The PDK used here is ASAP7 with modified .lib files: the timing, capacitance and power values were changed, while the .lef, .gds and wire RC files are unchanged. All results below are for the modified .lib, and differ from what the original PDK gives.

<file path="src/rtl/mem_dump_reader_pkg.sv">
// Shared definitions for the debug memory dump reader.
// DATA_WIDTH is the pipeline data-memory word width.
package mem_dump_reader_pkg;

  localparam int DATA_WIDTH = 32;
  localparam int DUMP_BYTES_PER_WORD = DATA_WIDTH / 8;

  typedef enum logic [2:0] {
    DUMP_IDLE   = 3'd0,
    DUMP_READ   = 3'd1,
    DUMP_WAIT   = 3'd2,
    DUMP_SEND   = 3'd3,
    DUMP_FINISH = 3'd4,
    DUMP_CSUM   = 3'd5
  } dump_state_e;

  function automatic int idx_width(input int bytes);
    return (bytes > 1) ? $clog2(bytes) : 1;
  endfunction

endpackage

</file>
<file path="src/rtl/mem_dump_reader_word_serializer.sv">
// Word-to-byte serializer, MSB first, on a valid/ready stream.
// last_o pulses on the handshake of the final byte of a load.
module mem_dump_reader_word_serializer
  import mem_dump_reader_pkg::*;
#(
  parameter int DATA_W = DATA_WIDTH
) (
  input  logic              clk_i,
  input  logic              rst_ni,
  input  logic              load_i,
  input  logic              load_one_i,
  input  logic [DATA_W-1:0] load_data_i,
  input  logic              tx_ready_i,
  output logic [7:0]        tx_data_o,
  output logic              tx_valid_o,
  output logic              last_o
);

  localparam int BPW = DATA_W / 8;
  localparam int IW  = idx_width(BPW);

  logic [DATA_W-1:0] shift_q;
  logic [IW-1:0]     byte_idx_q;
  logic              valid_q;
  logic              hs;

  assign hs         = valid_q & tx_ready_i;
  assign last_o     = hs && (byte_idx_q == IW'(BPW - 1));
  assign tx_data_o  = shift_q[DATA_W-1 -: 8];
  assign tx_valid_o = valid_q;

  // A single-byte load starts at the last index so one handshake ends it
  always_ff @(posedge clk_i or negedge rst_ni) begin
    if (!rst_ni) begin
      shift_q    <= '0;
      byte_idx_q <= '0;
      valid_q    <= 1'b0;
    end else if (load_i) begin
      shift_q    <= load_data_i;
      byte_idx_q <= load_one_i ? IW'(BPW - 1) : '0;
      valid_q    <= 1'b1;
    end else if (hs) begin
      shift_q    <= shift_q << 8;
      byte_idx_q <= last_o ? '0 : byte_idx_q + 1'b1;
      valid_q    <= ~last_o;
    end
  end

endmodule

</file>
<file path="src/rtl/mem_dump_reader.sv">
// Debug dump of a word range of data memory as a byte stream.
// Optional trailing XOR byte: define MEM_DUMP_CHECKSUM_EN.
module mem_dump_reader
  import mem_dump_reader_pkg::*;
#(
  parameter int ADDR_W   = 8,
  parameter int DATA_W   = DATA_WIDTH,
  parameter int READ_LAT = 1
) (
  input  logic              clk_i,
  input  logic              reset_ni,
  input  logic              start_i,
  input  logic [ADDR_W-1:0] base_word_i,
  input  logic [ADDR_W:0]   word_count_i,
  output logic              mem_rd_en_o,
  output logic [ADDR_W-1:0] mem_rd_addr_o,
  input  logic [DATA_W-1:0] mem_rd_data_i,
  output logic [7:0]        tx_data_o,
  output logic              tx_valid_o,
  input  logic              tx_ready_i,
  output logic              busy_o,
  output logic              done_o
);

  dump_state_e       state_q;
  logic [ADDR_W-1:0] addr_q;
  logic [ADDR_W-1:0] rd_addr_q;
  logic [ADDR_W:0]   rem_q;
  logic [1:0]        wait_q;
  logic              rd_en_q;
  logic              busy_q;
  logic              done_q;

  logic              load;
  logic              load_one;
  logic [DATA_W-1:0] load_data;
  logic              last;
  logic              wait_last;
  logic              last_word;

  assign wait_last = (state_q == DUMP_WAIT) &&
                     (wait_q == 2'(READ_LAT - 1));
  assign last_word = (rem_q == (ADDR_W+1)'(1));

`ifdef MEM_DUMP_CHECKSUM_EN
  logic [7:0] csum_q;
  logic [7:0] csum_d;
  logic [7:0] csum_byte;
  logic       csum_load;

  assign csum_d = (state_q == DUMP_SEND && tx_valid_o && tx_ready_i) ?
                  csum_q ^ tx_data_o : csum_q;
  assign csum_load =
    (state_q == DUMP_IDLE && start_i && word_count_i == '0) ||
    (state_q == DUMP_SEND && last && last_word);
  // An empty dump still emits a checksum, and csum_q may be stale then
  assign csum_byte = (state_q == DUMP_IDLE) ? 8'h00 : csum_d;
  assign load      = wait_last | csum_load;
  assign load_one  = csum_load;
  assign load_data = csum_load ?
                     (DATA_W'(csum_byte) << (DATA_W - 8)) :
                     mem_rd_data_i;

  always_ff @(posedge clk_i or negedge reset_ni) begin
    if (!reset_ni) begin
      csum_q <= '0;
    end else if (state_q == DUMP_IDLE && start_i) begin
      csum_q <= '0;
    end else begin
      csum_q <= csum_d;
    end
  end
`else
  assign load      = wait_last;
  assign load_one  = 1'b0;
  assign load_data = mem_rd_data_i;
`endif

  mem_dump_reader_word_serializer #(
    .DATA_W (DATA_W)
  ) u_ser (
    .clk_i       (clk_i),
    .rst_ni      (reset_ni),
    .load_i      (load),
    .load_one_i  (load_one),
    .load_data_i (load_data),
    .tx_ready_i  (tx_ready_i),
    .tx_data_o   (tx_data_o),
    .tx_valid_o  (tx_valid_o),
    .last_o      (last)
  );

  always_ff @(posedge clk_i or negedge reset_ni) begin
    if (!reset_ni) begin
      state_q   <= DUMP_IDLE;
      addr_q    <= '0;
      rd_addr_q <= '0;
      rem_q     <= '0;
      wait_q    <= '0;
      rd_en_q   <= 1'b0;
      busy_q    <= 1'b0;
      done_q    <= 1'b0;
    end else begin
      rd_en_q <= 1'b0;
      done_q  <= 1'b0;
      unique case (state_q)
        DUMP_IDLE: begin
          if (start_i) begin
            addr_q <= base_word_i;
            rem_q  <= word_count_i;
            busy_q <= 1'b1;
            if (word_count_i == '0) begin
`ifdef MEM_DUMP_CHECKSUM_EN
              state_q <= DUMP_CSUM;
`else
              state_q <= DUMP_FINISH;
              done_q  <= 1'b1;
`endif
            end else begin
              state_q   <= DUMP_READ;
              rd_en_q   <= 1'b1;
              rd_addr_q <= base_word_i;
            end
          end
        end
        DUMP_READ: begin
          wait_q  <= '0;
          state_q <= DUMP_WAIT;
        end
        DUMP_WAIT: begin
          if (wait_last) state_q <= DUMP_SEND;
          else wait_q <= wait_q + 1'b1;
        end
        DUMP_SEND: begin
          if (last) begin
            rem_q  <= rem_q - 1'b1;
            addr_q <= addr_q + 1'b1;
            if (!last_word) begin
              state_q   <= DUMP_READ;
              rd_en_q   <= 1'b1;
              rd_addr_q <= addr_q + 1'b1;
            end else begin
`ifdef MEM_DUMP_CHECKSUM_EN
              state_q <= DUMP_CSUM;
`else
              state_q <= DUMP_FINISH;
              done_q  <= 1'b1;
`endif
            end
          end
        end
`ifdef MEM_DUMP_CHECKSUM_EN
        DUMP_CSUM: begin
          if (last) begin
            state_q <= DUMP_FINISH;
            done_q  <= 1'b1;
          end
        end
`endif
        DUMP_FINISH: begin
          busy_q  <= 1'b0;
          state_q <= DUMP_IDLE;
        end
        default: state_q <= DUMP_IDLE;
      endcase
    end
  end

  assign mem_rd_en_o   = rd_en_q;
  assign mem_rd_addr_o = rd_addr_q;
  assign busy_o        = busy_q;
  assign done_o        = done_q;

endmodule

</file>
<file path="config.mk">
export PLATFORM = asap7
export DESIGN_NAME = mem_dump_reader
export DESIGN_NICKNAME = d
export VERILOG_FILES = /design/src/rtl/mem_dump_reader_pkg.sv /design/src/rtl/mem_dump_reader_word_serializer.sv /design/src/rtl/mem_dump_reader.sv
export SDC_FILE = /design/constraint.sdc
export NUM_CORES = 1
export LEC_CHECK = 0
export ABC_AREA = 1
export BUFFER_PORTS_ARGS = -buffer_cell BUFx2_ASAP7_75t_R
export CORE_AREA = 1 1 13.9 14.1
export CORNER = TC
export DETAILED_ROUTE_END_ITERATION = 7
export DIE_AREA = 0 0 14.9 15.1
export GPL_TIMING_DRIVEN = 1
export SLEW_MARGIN = 20
export SYNTH_ARGS = -nofsm -noshare
export SYNTH_HDL_FRONTEND = slang
export SYNTH_SLANG_ARGS = --single-unit
export TC_NLDM_LIB_FILES = /design/modified/asap7sc7p5t_AO_RVT_TT_nldm_211120.lib /design/modified/asap7sc7p5t_INVBUF_RVT_TT_nldm_220122.lib /design/modified/asap7sc7p5t_OA_RVT_TT_nldm_211120.lib /design/modified/asap7sc7p5t_SIMPLE_RVT_TT_nldm_211120.lib /design/modified/asap7sc7p5t_SEQ_RVT_TT_nldm_220123.lib
</file>
<file path="constraint.sdc">
# times in ps, capacitances in fF
create_clock -name clk_i -period 260 [get_ports clk_i]
set_input_delay 13 -clock clk_i [delete_from_list [all_inputs] [get_ports clk_i]]
set_output_delay 13 -clock clk_i [all_outputs]
set_load 0.5 [all_outputs]
</file>
<file path="asap7_excerpts/config.mk">
# Excerpt of asap7/config.mk
# A value set with ?= is a default, which the design's own settings replace.
export DONT_USE_CELLS          = *x1p*_ASAP7* *xp*_ASAP7*
export DONT_USE_CELLS          += SDF* ICG*
export IO_PLACER_H             ?= M4
export IO_PLACER_V             ?= M5
export PLACE_DENSITY ?= 0.60
export MIN_ROUTING_LAYER       ?= M2
export MIN_CLK_ROUTING_LAYER   ?= M4
export MAX_ROUTING_LAYER       ?= M7
</file>
<file path="asap7_excerpts/tech.lef">
# Excerpt of asap7/lef/asap7_tech_1x_201209.lef
LAYER M1
  TYPE ROUTING ;
  DIRECTION VERTICAL ;
  PITCH 0.036 ;
  WIDTH 0.018 ;
END M1
LAYER M2
  TYPE ROUTING ;
  DIRECTION HORIZONTAL ;
  WIDTH 0.018 ;
  PITCH 0.045 0.036 ;
END M2
LAYER M3
  TYPE ROUTING ;
  DIRECTION VERTICAL ;
  PITCH 0.036 ;
  WIDTH 0.018 ;
END M3
LAYER M4
  TYPE ROUTING ;
  DIRECTION HORIZONTAL ;
  PITCH 0.048 ;
  WIDTH 0.024 ;
END M4
LAYER M5
  TYPE ROUTING ;
  DIRECTION VERTICAL ;
  PITCH 0.048 ;
  WIDTH 0.024 ;
END M5
LAYER M6
  TYPE ROUTING ;
  DIRECTION HORIZONTAL ;
  PITCH 0.064 ;
  WIDTH 0.032 ;
END M6
LAYER M7
  TYPE ROUTING ;
  DIRECTION VERTICAL ;
  PITCH 0.064 ;
  WIDTH 0.032 ;
  TYPE ROUTING ;
  DIRECTION VERTICAL ;
END M7
# Excerpt of asap7/lef/asap7sc7p5t_28_R_1x_220121a.lef
SITE asap7sc7p5t
  CLASS CORE ;
  SIZE 0.054 BY 0.270 ;
END asap7sc7p5t
</file>
<file path="asap7_excerpts/setRC.tcl">
# Excerpt of asap7/setRC.tcl
# Resistance in kohm and capacitance in fF, per um of wire. Final timing uses extracted values instead.
set_layer_rc -layer M2 -resistance 4.62311E-02 -capacitance 1.84542E-01
set_layer_rc -layer M3 -resistance 3.63251E-02 -capacitance 1.53955E-01
set_layer_rc -layer M4 -resistance 2.03083E-02 -capacitance 1.89434E-01
set_layer_rc -layer M5 -resistance 1.93005E-02 -capacitance 1.71593E-01
set_layer_rc -layer M6 -resistance 1.18619E-02 -capacitance 1.76146E-01
set_layer_rc -layer M7 -resistance 1.25311E-02 -capacitance 1.47030E-01
set_wire_rc -signal -resistance 3.23151E-02 -capacitance 1.73323E-01
set_wire_rc -clock -resistance 5.13971E-02 -capacitance 1.44549E-01
</file>
<file path="asap7_excerpts/modified/cells.lib">
/* modified .lib (not the original values) */
/* Excerpt of the modified library that the flow read. Cells: for some kinds of gate, the type with
   the most total area after synthesis of run 1. Some cells of the worst setup path after synthesis
   of run 1 are included. Some of that path's arcs have their delay table, with only the index
   points near the path's slews and loads. Of an arc's conditions, only those that set its delay on
   the path are kept. Further tables are examples, with their first few index points only. All files
   have the units and conditions of the first. Everything else is left out. */
/* /design/modified/asap7sc7p5t_AO_RVT_TT_nldm_211120.lib (modified) */
library (asap7sc7p5t_AO_RVT_TT_nldm_211120) {
  delay_model : table_lookup;
  capacitive_load_unit (1,ff);
  leakage_power_unit : "1pW";
  time_unit : "1ps";
  voltage_unit : "1V";
  nom_voltage : 0.7;
  lu_table_template (delay_template_7x7_x1) {
    variable_1 : input_net_transition;
    variable_2 : total_output_net_capacitance;
  }
  power_lut_template (power_template_7x7_x1) {
    variable_1 : input_transition_time;
    variable_2 : total_output_net_capacitance;
  }
  cell (AO21x1_ASAP7_75t_R) {
    area : 0.08748;
    leakage_power () {
      value : 58.2398;
    }
    pin (Y) {
      direction : output;
      function : "(A1 * A2) + (B)";
      timing () {
        related_pin : "A1";
        timing_sense : positive_unate;
        timing_type : combinational;
        cell_rise (delay_template_7x7_x1) {
          index_1 ("5, 10");
          index_2 ("0.72, 1.44, 2.88");
          values ( \
            "14.4725, 17.3131, 22.4747", \
            "15.4342, 18.2734, 23.4303" \
          );
        }
      }
      internal_power () {
        related_pin : "B";
        when : "(!A1 * !A2)";
        rise_power (power_template_7x7_x1) {
          index_1 ("5, 10");
          index_2 ("0.72, 1.44");
          values ( \
            "0.068729, 0.0714857", \
            "0.0659002, 0.0685012" \
          );
        }
      }
    }
    pin (A1) {
      direction : input;
      capacitance : 0.522663;
    }
    pin (A2) {
      direction : input;
      capacitance : 0.535819;
    }
    pin (B) {
      direction : input;
      capacitance : 0.536493;
    }
  }
}
/* /design/modified/asap7sc7p5t_INVBUF_RVT_TT_nldm_220122.lib (modified) */
library (asap7sc7p5t_INVBUF_RVT_TT_nldm_211120) {
  lu_table_template (delay_template_7x7_x1) {
    variable_1 : input_net_transition;
    variable_2 : total_output_net_capacitance;
  }
  cell (BUFx2_ASAP7_75t_R) {
    area : 0.0729;
    leakage_power () {
      value : 66.8487;
    }
    pin (Y) {
      direction : output;
      function : "A";
    }
    pin (A) {
      direction : input;
      capacitance : 0.587707;
    }
  }
  cell (BUFx6f_ASAP7_75t_R) {
    area : 0.1458;
    pin (Y) {
      direction : output;
      function : "A";
      timing () {
        related_pin : "A";
        timing_sense : positive_unate;
        timing_type : combinational;
        cell_rise (delay_template_7x7_x1) {
          index_1 ("10, 20");
          index_2 ("5.76, 11.52");
          values ( \
            "12.2437, 15.0117", \
            "14.3859, 17.1425" \
          );
        }
      }
    }
    pin (A) {
      direction : input;
      capacitance : 1.32316;
    }
  }
  cell (INVx1_ASAP7_75t_R) {
    area : 0.04374;
    leakage_power () {
      value : 36.3227;
    }
    pin (Y) {
      direction : output;
      function : "!A";
    }
    pin (A) {
      direction : input;
      capacitance : 0.805906;
    }
  }
  cell (INVx3_ASAP7_75t_R) {
    area : 0.0729;
    pin (Y) {
      direction : output;
      function : "!A";
      timing () {
        related_pin : "A";
        timing_sense : negative_unate;
        timing_type : combinational;
        cell_fall (delay_template_7x7_x1) {
          index_1 ("20, 40");
          index_2 ("1.44, 2.88, 5.76");
          values ( \
            "5.61867, 7.36183, 10.0301", \
            "7.30407, 9.72981, 13.3934" \
          );
        }
      }
    }
    pin (A) {
      direction : input;
      capacitance : 2.29692;
    }
  }
}
/* /design/modified/asap7sc7p5t_OA_RVT_TT_nldm_211120.lib (modified) */
library (asap7sc7p5t_OA_RVT_TT_nldm_211120) {
  lu_table_template (delay_template_7x7_x1) {
    variable_1 : input_net_transition;
    variable_2 : total_output_net_capacitance;
  }
  cell (OAI21x1_ASAP7_75t_R) {
    area : 0.11664;
    leakage_power () {
      value : 109.266;
    }
    pin (Y) {
      direction : output;
      function : "(!A1 * !A2) + (!B)";
      timing () {
        related_pin : "B";
        timing_sense : negative_unate;
        timing_type : combinational;
        when : "(!A1 * A2)";
        cell_rise (delay_template_7x7_x1) {
          index_1 ("10, 20");
          index_2 ("0.72, 1.44");
          values ( \
            "6.46215, 7.84156", \
            "8.55134, 10.435" \
          );
        }
      }
    }
    pin (A1) {
      direction : input;
      capacitance : 1.41275;
    }
    pin (A2) {
      direction : input;
      capacitance : 1.20967;
    }
    pin (B) {
      direction : input;
      capacitance : 1.58838;
    }
  }
}
/* /design/modified/asap7sc7p5t_SIMPLE_RVT_TT_nldm_211120.lib (modified) */
library (asap7sc7p5t_SIMPLE_RVT_TT_nldm_211120) {
  lu_table_template (delay_template_7x7_x1) {
    variable_1 : input_net_transition;
    variable_2 : total_output_net_capacitance;
  }
  power_lut_template (power_template_7x7_x1) {
    variable_1 : input_transition_time;
    variable_2 : total_output_net_capacitance;
  }
  cell (AND3x1_ASAP7_75t_R) {
    area : 0.08748;
    leakage_power () {
      value : 46.3496;
    }
    pin (Y) {
      direction : output;
      function : "(A * B * C)";
      timing () {
        related_pin : "A";
        timing_sense : positive_unate;
        timing_type : combinational;
        cell_rise (delay_template_7x7_x1) {
          index_1 ("10, 20");
          index_2 ("0.72, 1.44");
          values ( \
            "12.9914, 15.1361", \
            "14.5965, 16.6794" \
          );
        }
      }
    }
    pin (A) {
      direction : input;
      capacitance : 0.613345;
    }
    pin (B) {
      direction : input;
      capacitance : 0.575136;
    }
    pin (C) {
      direction : input;
      capacitance : 0.574382;
    }
  }
  cell (NAND2x1_ASAP7_75t_R) {
    area : 0.08748;
    leakage_power () {
      value : 57.4784;
    }
    pin (Y) {
      direction : output;
      function : "(!A) + (!B)";
    }
    pin (A) {
      direction : input;
      capacitance : 1.109;
    }
    pin (B) {
      direction : input;
      capacitance : 1.10917;
    }
  }
  cell (NAND2x2_ASAP7_75t_R) {
    area : 0.1458;
    pin (Y) {
      direction : output;
      function : "(!A) + (!B)";
      timing () {
        related_pin : "B";
        timing_sense : negative_unate;
        timing_type : combinational;
        cell_rise (delay_template_7x7_x1) {
          index_1 ("10, 20");
          index_2 ("5.76, 11.52");
          values ( \
            "12.4946, 20.0327", \
            "14.8209, 22.3263" \
          );
        }
      }
    }
    pin (A) {
      direction : input;
      capacitance : 2.1527;
    }
    pin (B) {
      direction : input;
      capacitance : 2.28426;
    }
  }
  cell (NOR2x1_ASAP7_75t_R) {
    area : 0.08748;
    leakage_power () {
      value : 51.6996;
    }
    pin (Y) {
      direction : output;
      function : "(!A * !B)";
      timing () {
        related_pin : "A";
        timing_sense : negative_unate;
        timing_type : combinational;
        cell_rise (delay_template_7x7_x1) {
          index_1 ("5, 10");
          index_2 ("0.72, 1.44");
          values ( \
            "5.03291, 6.55435", \
            "5.84828, 7.38173" \
          );
        }
      }
      internal_power () {
        related_pin : "B";
        rise_power (power_template_7x7_x1) {
          index_1 ("5, 10");
          index_2 ("0.72, 1.44");
          values ( \
            "0.152814, 0.155809", \
            "0.14797, 0.152578" \
          );
        }
      }
    }
    pin (A) {
      direction : input;
      capacitance : 1.21165;
    }
    pin (B) {
      direction : input;
      capacitance : 1.23079;
    }
  }
  cell (OR2x2_ASAP7_75t_R) {
    area : 0.08748;
    leakage_power () {
      value : 87.1079;
    }
    pin (Y) {
      direction : output;
      function : "(A) + (B)";
    }
    pin (A) {
      direction : input;
      capacitance : 0.50165;
    }
    pin (B) {
      direction : input;
      capacitance : 0.515556;
    }
  }
  cell (OR3x1_ASAP7_75t_R) {
    area : 0.08748;
    pin (Y) {
      direction : output;
      function : "(A) + (B) + (C)";
      timing () {
        related_pin : "A";
        timing_sense : positive_unate;
        timing_type : combinational;
        cell_fall (delay_template_7x7_x1) {
          index_1 ("10, 20");
          index_2 ("0.72, 1.44, 2.88, 5.76");
          values ( \
            "16.0714, 18.2288, 21.7814, 27.9624", \
            "17.7935, 19.9457, 23.494, 29.6795" \
          );
        }
      }
    }
    pin (A) {
      direction : input;
      capacitance : 0.585594;
    }
    pin (B) {
      direction : input;
      capacitance : 0.547531;
    }
    pin (C) {
      direction : input;
      capacitance : 0.547815;
    }
  }
  cell (TIEHIx1_ASAP7_75t_R) {
    area : 0.04374;
    leakage_power () {
      value : 0.68393;
    }
    pin (H) {
      direction : output;
      function : "1";
    }
  }
  cell (XOR2x2_ASAP7_75t_R) {
    area : 0.16038;
    leakage_power () {
      value : 95.718;
    }
    pin (Y) {
      direction : output;
      function : "(A * !B) + (!A * B)";
      timing () {
        related_pin : "A";
        timing_sense : positive_unate;
        timing_type : combinational;
        when : "!B";
        cell_rise (delay_template_7x7_x1) {
          index_1 ("5, 10, 20");
          index_2 ("1.44, 2.88, 5.76");
          values ( \
            "15.0063, 17.5513, 21.913", \
            "15.7921, 18.3354, 22.697", \
            "17.2492, 19.7806, 24.127" \
          );
        }
      }
    }
    pin (A) {
      direction : input;
      capacitance : 1.13263;
    }
    pin (B) {
      direction : input;
      capacitance : 1.1956;
    }
  }
}
/* /design/modified/asap7sc7p5t_SEQ_RVT_TT_nldm_220123.lib (modified) */
library (asap7sc7p5t_SEQ_RVT_TT_nldm_220123) {
  lu_table_template (delay_template_7x7) {
    variable_1 : input_net_transition;
    variable_2 : total_output_net_capacitance;
  }
  power_lut_template (passive_power_template_7x1) {
    variable_1 : input_transition_time;
  }
  cell (DFFASRHQNx1_ASAP7_75t_R) {
    area : 0.37908;
    leakage_power () {
      value : 109.651;
    }
    pin (QN) {
      direction : output;
      function : "IQN";
      timing () {
        related_pin : "CLK";
        timing_sense : non_unate;
        timing_type : rising_edge;
        cell_fall (delay_template_7x7) {
          index_1 ("5, 10");
          index_2 ("2.88, 5.76");
          values ( \
            "52.4286, 62.9033", \
            "53.7774, 64.2521" \
          );
        }
      }
    }
    pin (CLK) {
      direction : input;
      capacitance : 0.45827;
      internal_power () {
        when : "(!D * !RESETN * !SETN * !QN)";
        rise_power (passive_power_template_7x1) {
          index_1 ("5, 10");
          values ( \
            "0.248323, 0.24562" \
          );
        }
      }
    }
    pin (D) {
      direction : input;
      capacitance : 0.556062;
    }
    pin (RESETN) {
      direction : input;
      capacitance : 0.732392;
    }
    pin (SETN) {
      direction : input;
      capacitance : 1.06866;
    }
    ff (IQN,IQNN) {
      clear : "!SETN";
      clocked_on : "CLK";
      next_state : "!D";
      preset : "!RESETN";
    }
  }
}
</file>
The following results are with the modified .lib, not the original.
# ---- Use of the excerpt's cells after synthesis of run 1
# lib_cell count area_um2
set synth_cells_by_type {}
lappend synth_cells_by_type {DFFASRHQNx1 68 25.777}
lappend synth_cells_by_type {NOR2x1 49 4.287}
lappend synth_cells_by_type {AO21x1 41 3.587}
lappend synth_cells_by_type {AND3x1 37 3.237}
lappend synth_cells_by_type {INVx1 67 2.931}
lappend synth_cells_by_type {BUFx2 28 2.041}
lappend synth_cells_by_type {OAI21x1 17 1.983}
lappend synth_cells_by_type {NAND2x1 15 1.312}
lappend synth_cells_by_type {XOR2x2 4 0.642}
lappend synth_cells_by_type {NAND2x2 3 0.437}
lappend synth_cells_by_type {BUFx6f 2 0.292}
lappend synth_cells_by_type {OR2x2 3 0.262}
lappend synth_cells_by_type {OR3x1 3 0.262}
lappend synth_cells_by_type {INVx3 1 0.073}
lappend synth_cells_by_type {TIEHIx1 1 0.044}
lappend synth_cells_by_type {{types not in the excerpt (16)} 81 9.564}
lappend synth_cells_by_type {total 420 56.731}

# ---- Cell delays on the worst setup path before layout of run 1
# No wires, ideal clock.
dict set report synth_path_start {
  path_type {register to register}
  launch_clock_arrival_ps 0.0
}
# lib_cell arc edges input_transition_ps load_cap_fF arc_delay_ps out_arrival_ps
set synth_path_arcs {}
lappend synth_path_arcs {DFFASRHQNx1 {CLK to QN} {rise to fall} 0.0 3.78 54.3 54.3}
lappend synth_path_arcs {INVx2 {A to Y} {fall to rise} 34.2 2.39 11.3 65.7}
lappend synth_path_arcs {AND3x1 {A to Y} {rise to rise} 12.9 1.32 15.2 80.9}
lappend synth_path_arcs {BUFx6f {A to Y} {rise to rise} 10.2 7.94 13.3 94.2}
lappend synth_path_arcs {NAND2x2 {A to Y} {rise to fall} 10.3 5.35 9.5 103.7}
lappend synth_path_arcs {NAND2x2 {B to Y} {fall to rise} 13.9 9.82 18.7 122.4}
lappend synth_path_arcs {INVx3 {A to Y} {rise to fall} 32.7 5.19 11.5 133.9}
lappend synth_path_arcs {BUFx6f {A to Y} {fall to fall} 12.9 9.72 15.3 149.3}
lappend synth_path_arcs {OR3x1 {A to Y} {fall to fall} 10.2 1.59 18.6 167.9}
lappend synth_path_arcs {OAI21x1 {B to Y} {fall to rise} 10.7 0.56 6.3 174.2}
dict set report synth_capture {
  arrival_ps 174.2
  required_time_ps 239.8
  slack_ps 65.7
}

The following results are with the modified .lib, not the original.
==> impl_results.md, run 1 <==
* Worst VDD drop at 0.00461 V
* Clk buf depth at 2
* Slew margin rel. at 0.531
* Pleak at 23.8 nW
* Clock transition at path regs at 15 ps
* Number of global-route vias before repair at 3944
* M4 WL at 117 um
* Root Buffer: BUFx4
* Final setup violation count at 0
* WL M2 at 458 um
* Register bit count reported by yosys at 68
* Max frequency at 4.46 GHz
* Residual DRC at 0
* Grt ovf at 0
* CP Class: register to register
* Cell row count at 48
* DP HPWL at 807 um
* Period utilization at 0.863
* Clock latency on the worst-skew pair at 40 ps
* Area growth, synth to finish at 26.8%
* DR iter-0 viols at 61
* Worst EP required at 288 ps
* First-pass GRT wire length at 1.85 mm
* Final hold slack at 1.69 ps
* Synth cell types at 31
* Synth Instances at 420
* # port buffers at 72
* Crit-path max FO at 11
* Reported max-cap violation count at 0
* CTS Buf Count at 9
* Wire length on M3 at 521 um
* Period minus WS final at 224 ps
* Die Height at 15.1 um
* Starting Density at 0.341
* Slew @ Worst Pin at 150 ps
* Routed len/inst at 1.61 um
* Fin. Hold Viols at 0
* R2R setup slack at 36 ps
* Cell Area, Synth at 56.7 sq um
* Total global-route track usage at 0.0633
* Setup crit start kind: register
* ANT nets after route at 0
* DR vias at 4140
* Top_reg_cell synth: DFFASRHQNx1
* Synth async-reset ratio at 1.00
* Die area at 225 sq um
* Drt via density at 5.94
* WP data arrival at 253 ps
* Core Footprint at 167 sq um
* Gpl congestion at 0.550
* Routed WL at 1.12 mm
* Layout net count at 649
* Worst Skew at 2.56 ps
* Setup ws final at 35.7 ps
* Post-place setup slack at 37.7 ps
* Syn_area_per_cell at 0.135 sq um
* Syn. warnings at 1
* Hold Crit Class: input pin to register
* Post CTS Setup Buffer Count at 0
* H-Tree Depth at 3
* # IOs at 73
* Register area share after synthesis at 0.454
* TritonRoute pass-1 iters at 4
* Largest net degree at the start of global routing at 69
* Die width at 14.9 um
* CP endpoint kind: register
* Pwr/cell area at 22100 nW/um^2
* RSZ-0062 raised after global routing: false
* CTS tree: built
* Max-slew violations at 0
* Share of cells above drive strength 1 at 0.306
* CTS sink cnt at 68
* Status: finished, final reports clean
* ANT cells at 0
* Setup TNS at 0 ps
## Yosys cell counts, drive strengths merged, types with 2 or more instances
| library cell | count | share of area |
|---|---|---|
| BUF | 33 | 0.049 |
| OR2 | 3 | 0.0046 |
| OAI21 | 17 | 0.035 |
| OA21 | 7 | 0.013 |
| AND4 | 4 | 0.0072 |
| NOR2 | 49 | 0.076 |
| AND2 | 12 | 0.019 |
| AO21 | 41 | 0.063 |
| AND3 | 38 | 0.061 |
| OAI22 | 2 | 0.0051 |
| NAND3 | 2 | 0.0057 |
| AO32 | 8 | 0.016 |
| OR3 | 3 | 0.0046 |
| AOI21 | 20 | 0.041 |
| XOR2 | 4 | 0.011 |
| INV | 72 | 0.057 |
| NAND2 | 18 | 0.031 |
| DFFASRHQN | 68 | 0.45 |
| NOR3 | 5 | 0.014 |
| AOI22 | 10 | 0.026 |
## final cells by class
cell class / count / area (sq um)
inverters: 72 / 3.24
multi-input cells: 246 / 24.9
flip-flops and latches: 68 / 25.8
repair buffers: 131 / 9.72
clock buffers: 14 / 2.38
fillers: 848 / 94.7
tie cells: 68 / 2.97
clock inverters: 2 / 0.117
well taps: 96 / 2.80
## kinds of logic (layout without fill, tap and decap cells)
group | count (synthesis) | after routing | share of synthesized area
AO/OA/AOI/OAI | 106 | 106 | 0.201
flip-flops | 68 | 68 | 0.454
buffers and inverters | 105 | 219 | 0.106
XOR/XNOR | 5 | 5 | 0.0141
other | 1 | 68 | 0.000771
AND/OR/NAND/NOR | 135 | 135 | 0.224
## cell usage in the layout, fill, tap and decap left out, types with 7 or more instances in the layout
cell / instances
INVx1: 67
OA21x2: 7
BUFx2: 123
AO32x1: 8
NAND2x1: 15
AOI21x1: 20
AOI22x1: 10
NOR2x1: 49
DFFASRHQNx1: 68
AND2x2: 12
BUFx4: 9
OAI21x1: 17
BUFx3: 7
AND3x1: 37
AO21x1: 41
TIEHIx1: 68
## worst max-delay path, cell delays in order (launching register included)
cell and delay, ps:
DFFASRHQNx1 59, INVx2 13, AND3x1 38, NAND2x2 16, NAND2x2 22, BUFx3 24
OA21x2 22, NAND2x1 6, NAND2x1 6
## per-stage QoR
stage                     utilization  cells  power (mW)  cell area (sq um)
after floorplan                     -    487        1.22               59.7
after global placement          0.394    630        1.31               65.7
after detailed placement        0.394    630        1.31               65.7
after CTS                       0.430    693        1.60               71.6
after global routing            0.432    697        1.66               71.9
final                           0.432    697        1.59               71.9
## report_power, final
| part | total [mW] | switching [mW] | internal [mW] |
|---|---|---|---|
| logic | 0.763 | 0.482 | 0.281 |
| clock network | 0.274 | 0.119 | 0.155 |
| registers | 0.553 | 0.108 | 0.445 |
| total | 1.59 | 0.709 | 0.881 |
## metal layers
metal,up-vias,track usage,share of wire
M3,230,0.122,0.46
M2,2247,0.146,0.41
M5,0,0.0136,0.021
M1,1634,-,-
M7,-,0,0
M4,29,0.0267,0.10
M6,0,0,0
## repair_timing
item	4_1_cts	5_1_grt
gates resized for setup	0	0
hold endpoints to repair	35	5
endpoints found under the setup margin	0	0
hold buffers	47	4
## flip-flops by register name, indices dropped and copies added, names as in the netlist
name and count:
busy_o 1, addr_q 8, mem_rd_addr_o 8, rem_q 9, u_ser.byte_idx_q 2, mem_rd_en_o 1
done_o 1, u_ser.shift_q 32, state_q 3, wait_q 2, u_ser.tx_valid_o 1
## worst paths after layout
path / from / endpoint / cells after the start
worst max-delay path: state_q[0] / rem_q[4] / 8
worst min-delay path: word_count_i[3] / rem_q[3] / 4
worst max register to register: state_q[0] / rem_q[4] / 8
worst min register to register: u_ser.shift_q[9] / u_ser.shift_q[17] / 1
max in group asynchronous: reset_ni / mem_rd_addr_o[1] / 4
min in group asynchronous: reset_ni / u_ser.shift_q[27] / 4
(Power assumes the default switching activity.)
==> run 2, diff against run 1 <==
- BUFFER_PORTS_ARGS: -buffer_cell BUFx2_ASAP7_75t_R -> -buffer_cell BUFx4_ASAP7_75t_R
- CORE_AREA: 1 1 13.9 14.1 -> 1 1 15.4 12.7
- DIE_AREA: 0 0 14.9 15.1 -> 0 0 16.4 13.7
The following results are with the modified .lib, not the original.
==> impl_results.md, run 2 (synthesis results as in run 1) <==
* ANT cells at 0 (unchanged)
* Setup TNS at 0 ps (unchanged)
* TritonRoute pass-1 iters at 3 (-1)
* DR vias at 3992 (-3.6%)
* Die width at 16.4 um (+10%)
* DP HPWL at 810 um (+0.30%)
* Period minus WS final at 216 ps (-7.96 ps)
* Most common cell after layout, fill and taps aside: BUFx4
* RR Startpoint: state_q[0]
* Area of placed instances at 67.3 sq um (+2.5%)
* DR iter-0 viols at 87 (+43%)
* WP data arrival at 252 ps (about the same)
* CTS sink cnt at 68 (unchanged)
* Routed WL at 1.13 mm (+0.54%)
* Reported max-cap violation count at 0 (unchanged)
* Post-place setup slack at 52.3 ps (+14.7 ps)
* Die area at 225 sq um (-0.14%)
* Pleak at 24.4 nW (+2.2%)
* Period utilization at 0.832 (-0.0306)
* Number of global-route vias before repair at 3784 (-4.1%)
* Routed len/inst at 1.70 um (+5.7%)
* Residual DRC at 0 (unchanged)
* # port buffers at 72 (unchanged)
* Hold Crit Class: input pin to register
* Hold Path Cell Cnt at 4 (unchanged)
* Hold EP: u_ser.shift_q[27]
* M4 WL at 119 um (+1.7%)
* Layout net count at 625 (-3.7%)
* Status: finished, final reports clean
* Worst Skew at 3.37 ps (+0.807 ps)
* FF-to-FF End: rem_q[7]
* Slew margin rel. at 0.576 (+0.0456)
* Worst Setup SP: state_q[0]
* Gpl congestion at 0.537 (-2.4%)
* Area growth, synth to finish at 25.7%
* Starting Density at 0.340 (-0.000417)
* Setup ws final at 43.7 ps (+7.96 ps)
* Max frequency at 4.62 GHz (+3.7%)
* WL M2 at 479 um (+4.6%)
* Clock transition at path regs at 15 ps (about the same)
* Post CTS Setup Buffer Count at 0 (unchanged)
* Share of cells above drive strength 1 at 0.277 (-0.0289)
* Cell row count at 43 (-10%)
* H-Tree Depth at 3 (unchanged)
* Grt ovf at 0 (unchanged)
* Pwr/cell area at 21700 nW/um^2 (-1.8%)
* ANT nets after route at 0 (unchanged)
* Largest register FFs at 32 (unchanged)
* CTS tree: built
* CP endpoint kind: register
* Largest Register: u_ser.shift_q
* Core Footprint at 167 sq um (+0.12%)
* Drt via density at 6.02 (+1.4%)
* Root Buffer: BUFx4
* Wire length on M3 at 499 um (-4.2%)
* Post-Layout Inst Area at 71.3 sq um (-0.81%)
* CTS Buf Count at 9 (unchanged)
* Worst VDD drop at 0.00558 V (+21%)
* HP Start: mem_rd_data_i[27]
* CP Class: register to register
* Crit-path max FO at 17 (+6)
* Most frequent cells in the layout: 81 x BUFx4, 68 x DFFASRHQNx1, 68 x TIEHIx1
* Max-slew violations at 0 (unchanged)
* First-pass GRT wire length at 1.84 mm (-0.59%)
* Largest net degree at the start of global routing at 69 (unchanged)
* Clk buf depth at 2 (unchanged)
* RSZ-0062 raised after global routing: false
* R2R setup slack at 44 ps (+8 ps)
* Worst EP required at 296 ps (+8 ps)
* Setup crit start kind: register
* Largest regs: u_ser.shift_q x32, rem_q x9
* Final setup violation count at 0 (unchanged)
* Die Height at 13.7 um (-9.3%)
* Clock latency on the worst-skew pair at 41 ps (about the same)
* Fin. Hold Viols at 0 (unchanged)
* Worst r2r path cells at 8 (unchanged)
* Total global-route track usage at 0.0633 (about the same)
* # IOs at 73 (unchanged)
* Slew @ Worst Pin at 136 ps (-14.6 ps)
## run 2: how the worst max path moves through the flow
stage | slack, ps | end
4_1_cts | 50 | rem_q[8]
2_1_floorplan | 66 | rem_q[0]
6_report | 44 | rem_q[7]
3_3_place_gp | 55 | mem_rd_addr_o[1]
3_5_place_dp | 52 | mem_rd_addr_o[1]
5_1_grt | 38 | rem_q[8]
## run 2: worst max-delay path, cell delays in order (launching register included)
cell	delay, ps
DFFASRHQNx1	59
INVx2	13
AND3x1	21
BUFx6f	16
INVx1	12
BUFx3	20
AOI21x1	27
OA21x2	26
NOR2x1	6
## run 2: layer usage
metal	global-route usage	share of wire
M6	0	0
M4	0.0270	0.11
M2	0.159	0.43
M7	0	0
M3	0.110	0.44
M5	0.0169	0.026
## run 2: cell type report
| class | instances | area (sq um) |
|---|---|---|
| clock buffers | 14 | 1.75 |
| tie cells | 68 | 2.97 |
| fillers | 861 | 95.4 |
| clock inverters | 2 | 0.131 |
| well taps | 86 | 2.51 |
| multi-input cells | 246 | 24.9 |
| flip-flops and latches | 68 | 25.8 |
| inverters | 72 | 3.24 |
| repair buffers | 107 | 10.0 |
## run 2: repair_timing
action,CTS,global route
endpoints found under the hold margin,81,3
hold buffers,27,2
resized for setup,0,0
## run 2: report_power, final
part	switching [mW]	internal [mW]	leakage [nW]
clock	0.111	0.106	1.19
combinational	0.480	0.301	18.8
sequential	0.107	0.445	4.38
total	0.698	0.851	24.4
## run 2: metrics by stage
| step | total power, mW | cells | util | hold slack (ps) |
|---|---|---|---|---|
| floorplan | 1.22 | 487 | - | -3.51 |
| global placement | 1.33 | 618 | 0.404 | 35.8 |
| detailed placement | 1.34 | 618 | 0.404 | 35.6 |
| CTS | 1.56 | 661 | 0.427 | 0.631 |
| global route | 1.63 | 663 | 0.428 | 0.431 |
| finish | 1.55 | 663 | 0.428 | 1.99 |
==> run 3, diff against run 2 <==
- clock period: 260 -> 190 ps (I/O delays scaled with it)
The following results are with the modified .lib, not the original.
==> impl_results.md, run 3 (synthesis results as in run 1) <==
* Largest register FFs at 32 (unchanged)
* Status: finished, final reports clean
* # port buffers at 72 (unchanged)
* M4 Use GR at 0.0318 (+0.00477)
* Gpl congestion at 0.560 (+4.3%)
* Hold Path Cell Cnt at 4 (unchanged)
* Die Height at 13.7 um (unchanged)
* Total global-route track usage at 0.0654 (+0.00214)
* Area growth, synth to finish at 31.4%
* Core Footprint at 167 sq um (unchanged)
* Area of placed instances at 69.4 sq um (+3.1%)
* CTS tree: built
* Worst EP required at 216 ps (-80 ps)
* M3 Use GR at 0.119 (+0.00888)
* Final setup violation count at 0 (unchanged)
* GR Util M2 at 0.157 (-0.00193)
* CTS Buf Count at 9 (unchanged)
* Max frequency at 5.50 GHz (+19%)
* Worst Skew at 2.81 ps (-0.562 ps)
* Die area at 225 sq um (unchanged)
* Period utilization at 0.957 (+0.125)
* Largest net degree at the start of global routing at 67 (-2.9%)
* H-Tree Depth at 3 (unchanged)
* Cell row count at 43 (unchanged)
* Routed WL at 1.16 mm (+3.0%)
* RR Startpoint: state_q[1]
* Final hold slack at 2.52 ps (+0.531 ps)
* TritonRoute pass-1 iters at 3 (unchanged)
* Hold EP: addr_q[4]
* RSZ-0062 raised after global routing: false
* FF-to-FF End: rem_q[4]
* Routed len/inst at 1.66 um (-2.4%)
* Die width at 16.4 um (unchanged)
* Crit-path slowest cell: DFFASRHQNx1
* Number of global-route vias before repair at 3942 (+4.2%)
* Post-Layout Inst Area at 74.5 sq um (+4.5%)
* R2R setup slack at 8 ps (-36 ps)
* ANT nets after route at 0 (unchanged)
* Share of cells above drive strength 1 at 0.326 (+0.0484)
* Residual DRC at 0 (unchanged)
* Reported max-cap violation count at 0 (unchanged)
* Drt via density at 5.99 (-0.47%)
* # IOs at 73 (unchanged)
* WP data arrival at 208 ps (-45 ps)
* Pleak at 26.4 nW (+8.5%)
* DR iter-0 viols at 139 (+60%)
* First-pass GRT wire length at 1.91 mm (+3.7%)
* Most common cell after layout, fill and taps aside: BUFx4
* ANT cells at 0 (unchanged)
* HP Start: base_word_i[4]
* Fin. Hold Viols at 0 (unchanged)
* Starting Density at 0.340 (unchanged)
* Most frequent cells in the layout: 81 x BUFx4, 68 x DFFASRHQNx1, 68 x TIEHIx1
* DP HPWL at 846 um (+4.5%)
* CP Class: register to register
* Post CTS Setup Buffer Count at 0 (unchanged)
* Clock transition at path regs at 15 ps (about the same)
* Grt ovf at 0 (unchanged)
* Layout net count at 663 (+6.1%)
* Clock latency on the worst-skew pair at 40 ps (about the same)
* Period minus WS final at 182 ps (-34.5 ps)
* CP endpoint kind: register
* Crit-path max cell delay at 51 ps (-8 ps)
* Clk buf depth at 2 (unchanged)
* Max-slew violations at 0 (unchanged)
* Pwr/cell area at 29400 nW/um^2 (+35%)
* Hold Crit Class: input pin to register
* Worst r2r path cells at 8 (unchanged)
* Worst VDD drop at 0.00795 V (+43%)
* CTS sink cnt at 68 (unchanged)
* Crit-path max FO at 11 (-6)
* Setup crit start kind: register
* Root Buffer: BUFx4
* DR vias at 4195 (+5.1%)
* Cell Chain, Critical Path: BUFx3, AND3x2, NAND2x2, NAND2x2, BUFx6f, OA21x2, NAND2x1, NAND2x1
* Largest regs: u_ser.shift_q x32, rem_q x9
* Slew @ Worst Pin at 120 ps (-16.1 ps)
* Global route hottest layer: M2
* Largest Register: u_ser.shift_q
* Slew margin rel. at 0.627 (+0.0502)
-- run 3: repair_timing --
action / CTS / global route
hold buffers: 41 / 4
endpoints found under the hold margin: 102 / 4
gates resized for setup: 0 / 3
endpoints found under the setup margin: 0 / 7
-- run 3: cell type report --
type	count	area (sq um)
timing repair buffer	145	13.3
tie	68	2.97
fill	844	92.2
clock inverter	1	0.0583
sequential	68	25.8
inverter	72	3.24
tap	86	2.51
multi-input combinational	246	25.1
clock buffer	14	1.59
-- run 3: worst max-delay path by stage --
| stage | startpoint | end | slack (ps) | depth (start not counted) |
|---|---|---|---|---|
| finish | state_q[1] | rem_q[4] | 8 | 8 |
| global route | u_ser.tx_valid_o | rem_q[4] | 2 | 9 |
| CTS | state_q[0] | mem_rd_addr_o[1] | 2 | 7 |
| detailed placement | state_q[0] | mem_rd_addr_o[1] | 1 | 7 |
| global placement | state_q[0] | mem_rd_addr_o[0] | 4 | 7 |
| floorplan | state_q[0] | rem_q[0] | -4 | 9 |
-- run 3: metrics by stage --
stage	TNS (ps)	power [mW]	instances	util	worst slack (ps)
finish	0	2.19	700	0.447	8.19
global route	0	2.29	700	0.447	1.65
CTS	0	2.20	696	0.444	2.37
detailed placement	0	1.92	640	0.416	1.05
global placement	0	1.90	640	0.416	4.29
floorplan	-8.30	1.68	487	-	-4.31
-- run 3: worst max-delay path, delay by kind of cell, from the launching register on --
| family | cells | cell delay [ps] |
|---|---|---|
| AOI/OAI and AO/OA | 1 | 21 |
| buffers and inverters | 2 | 35 |
| DFF | 1 | 51 |
| and+or+nand+nor | 5 | 59 |
-- run 3: power by group --
group | switching, mW | internal [mW] | leakage [nW]
registers | 0.119 | 0.609 | 4.38
logic | 0.713 | 0.479 | 21.1
clock network | 0.143 | 0.125 | 0.981
total | 0.975 | 1.21 | 26.4
-- run 3: routing by layer --
metal  wire length (um)  part of all wire
M2                  471              0.41
M3                  539              0.46
M4                  124              0.11
M5                   26             0.022
M6                    0                 0
M7                    0                 0
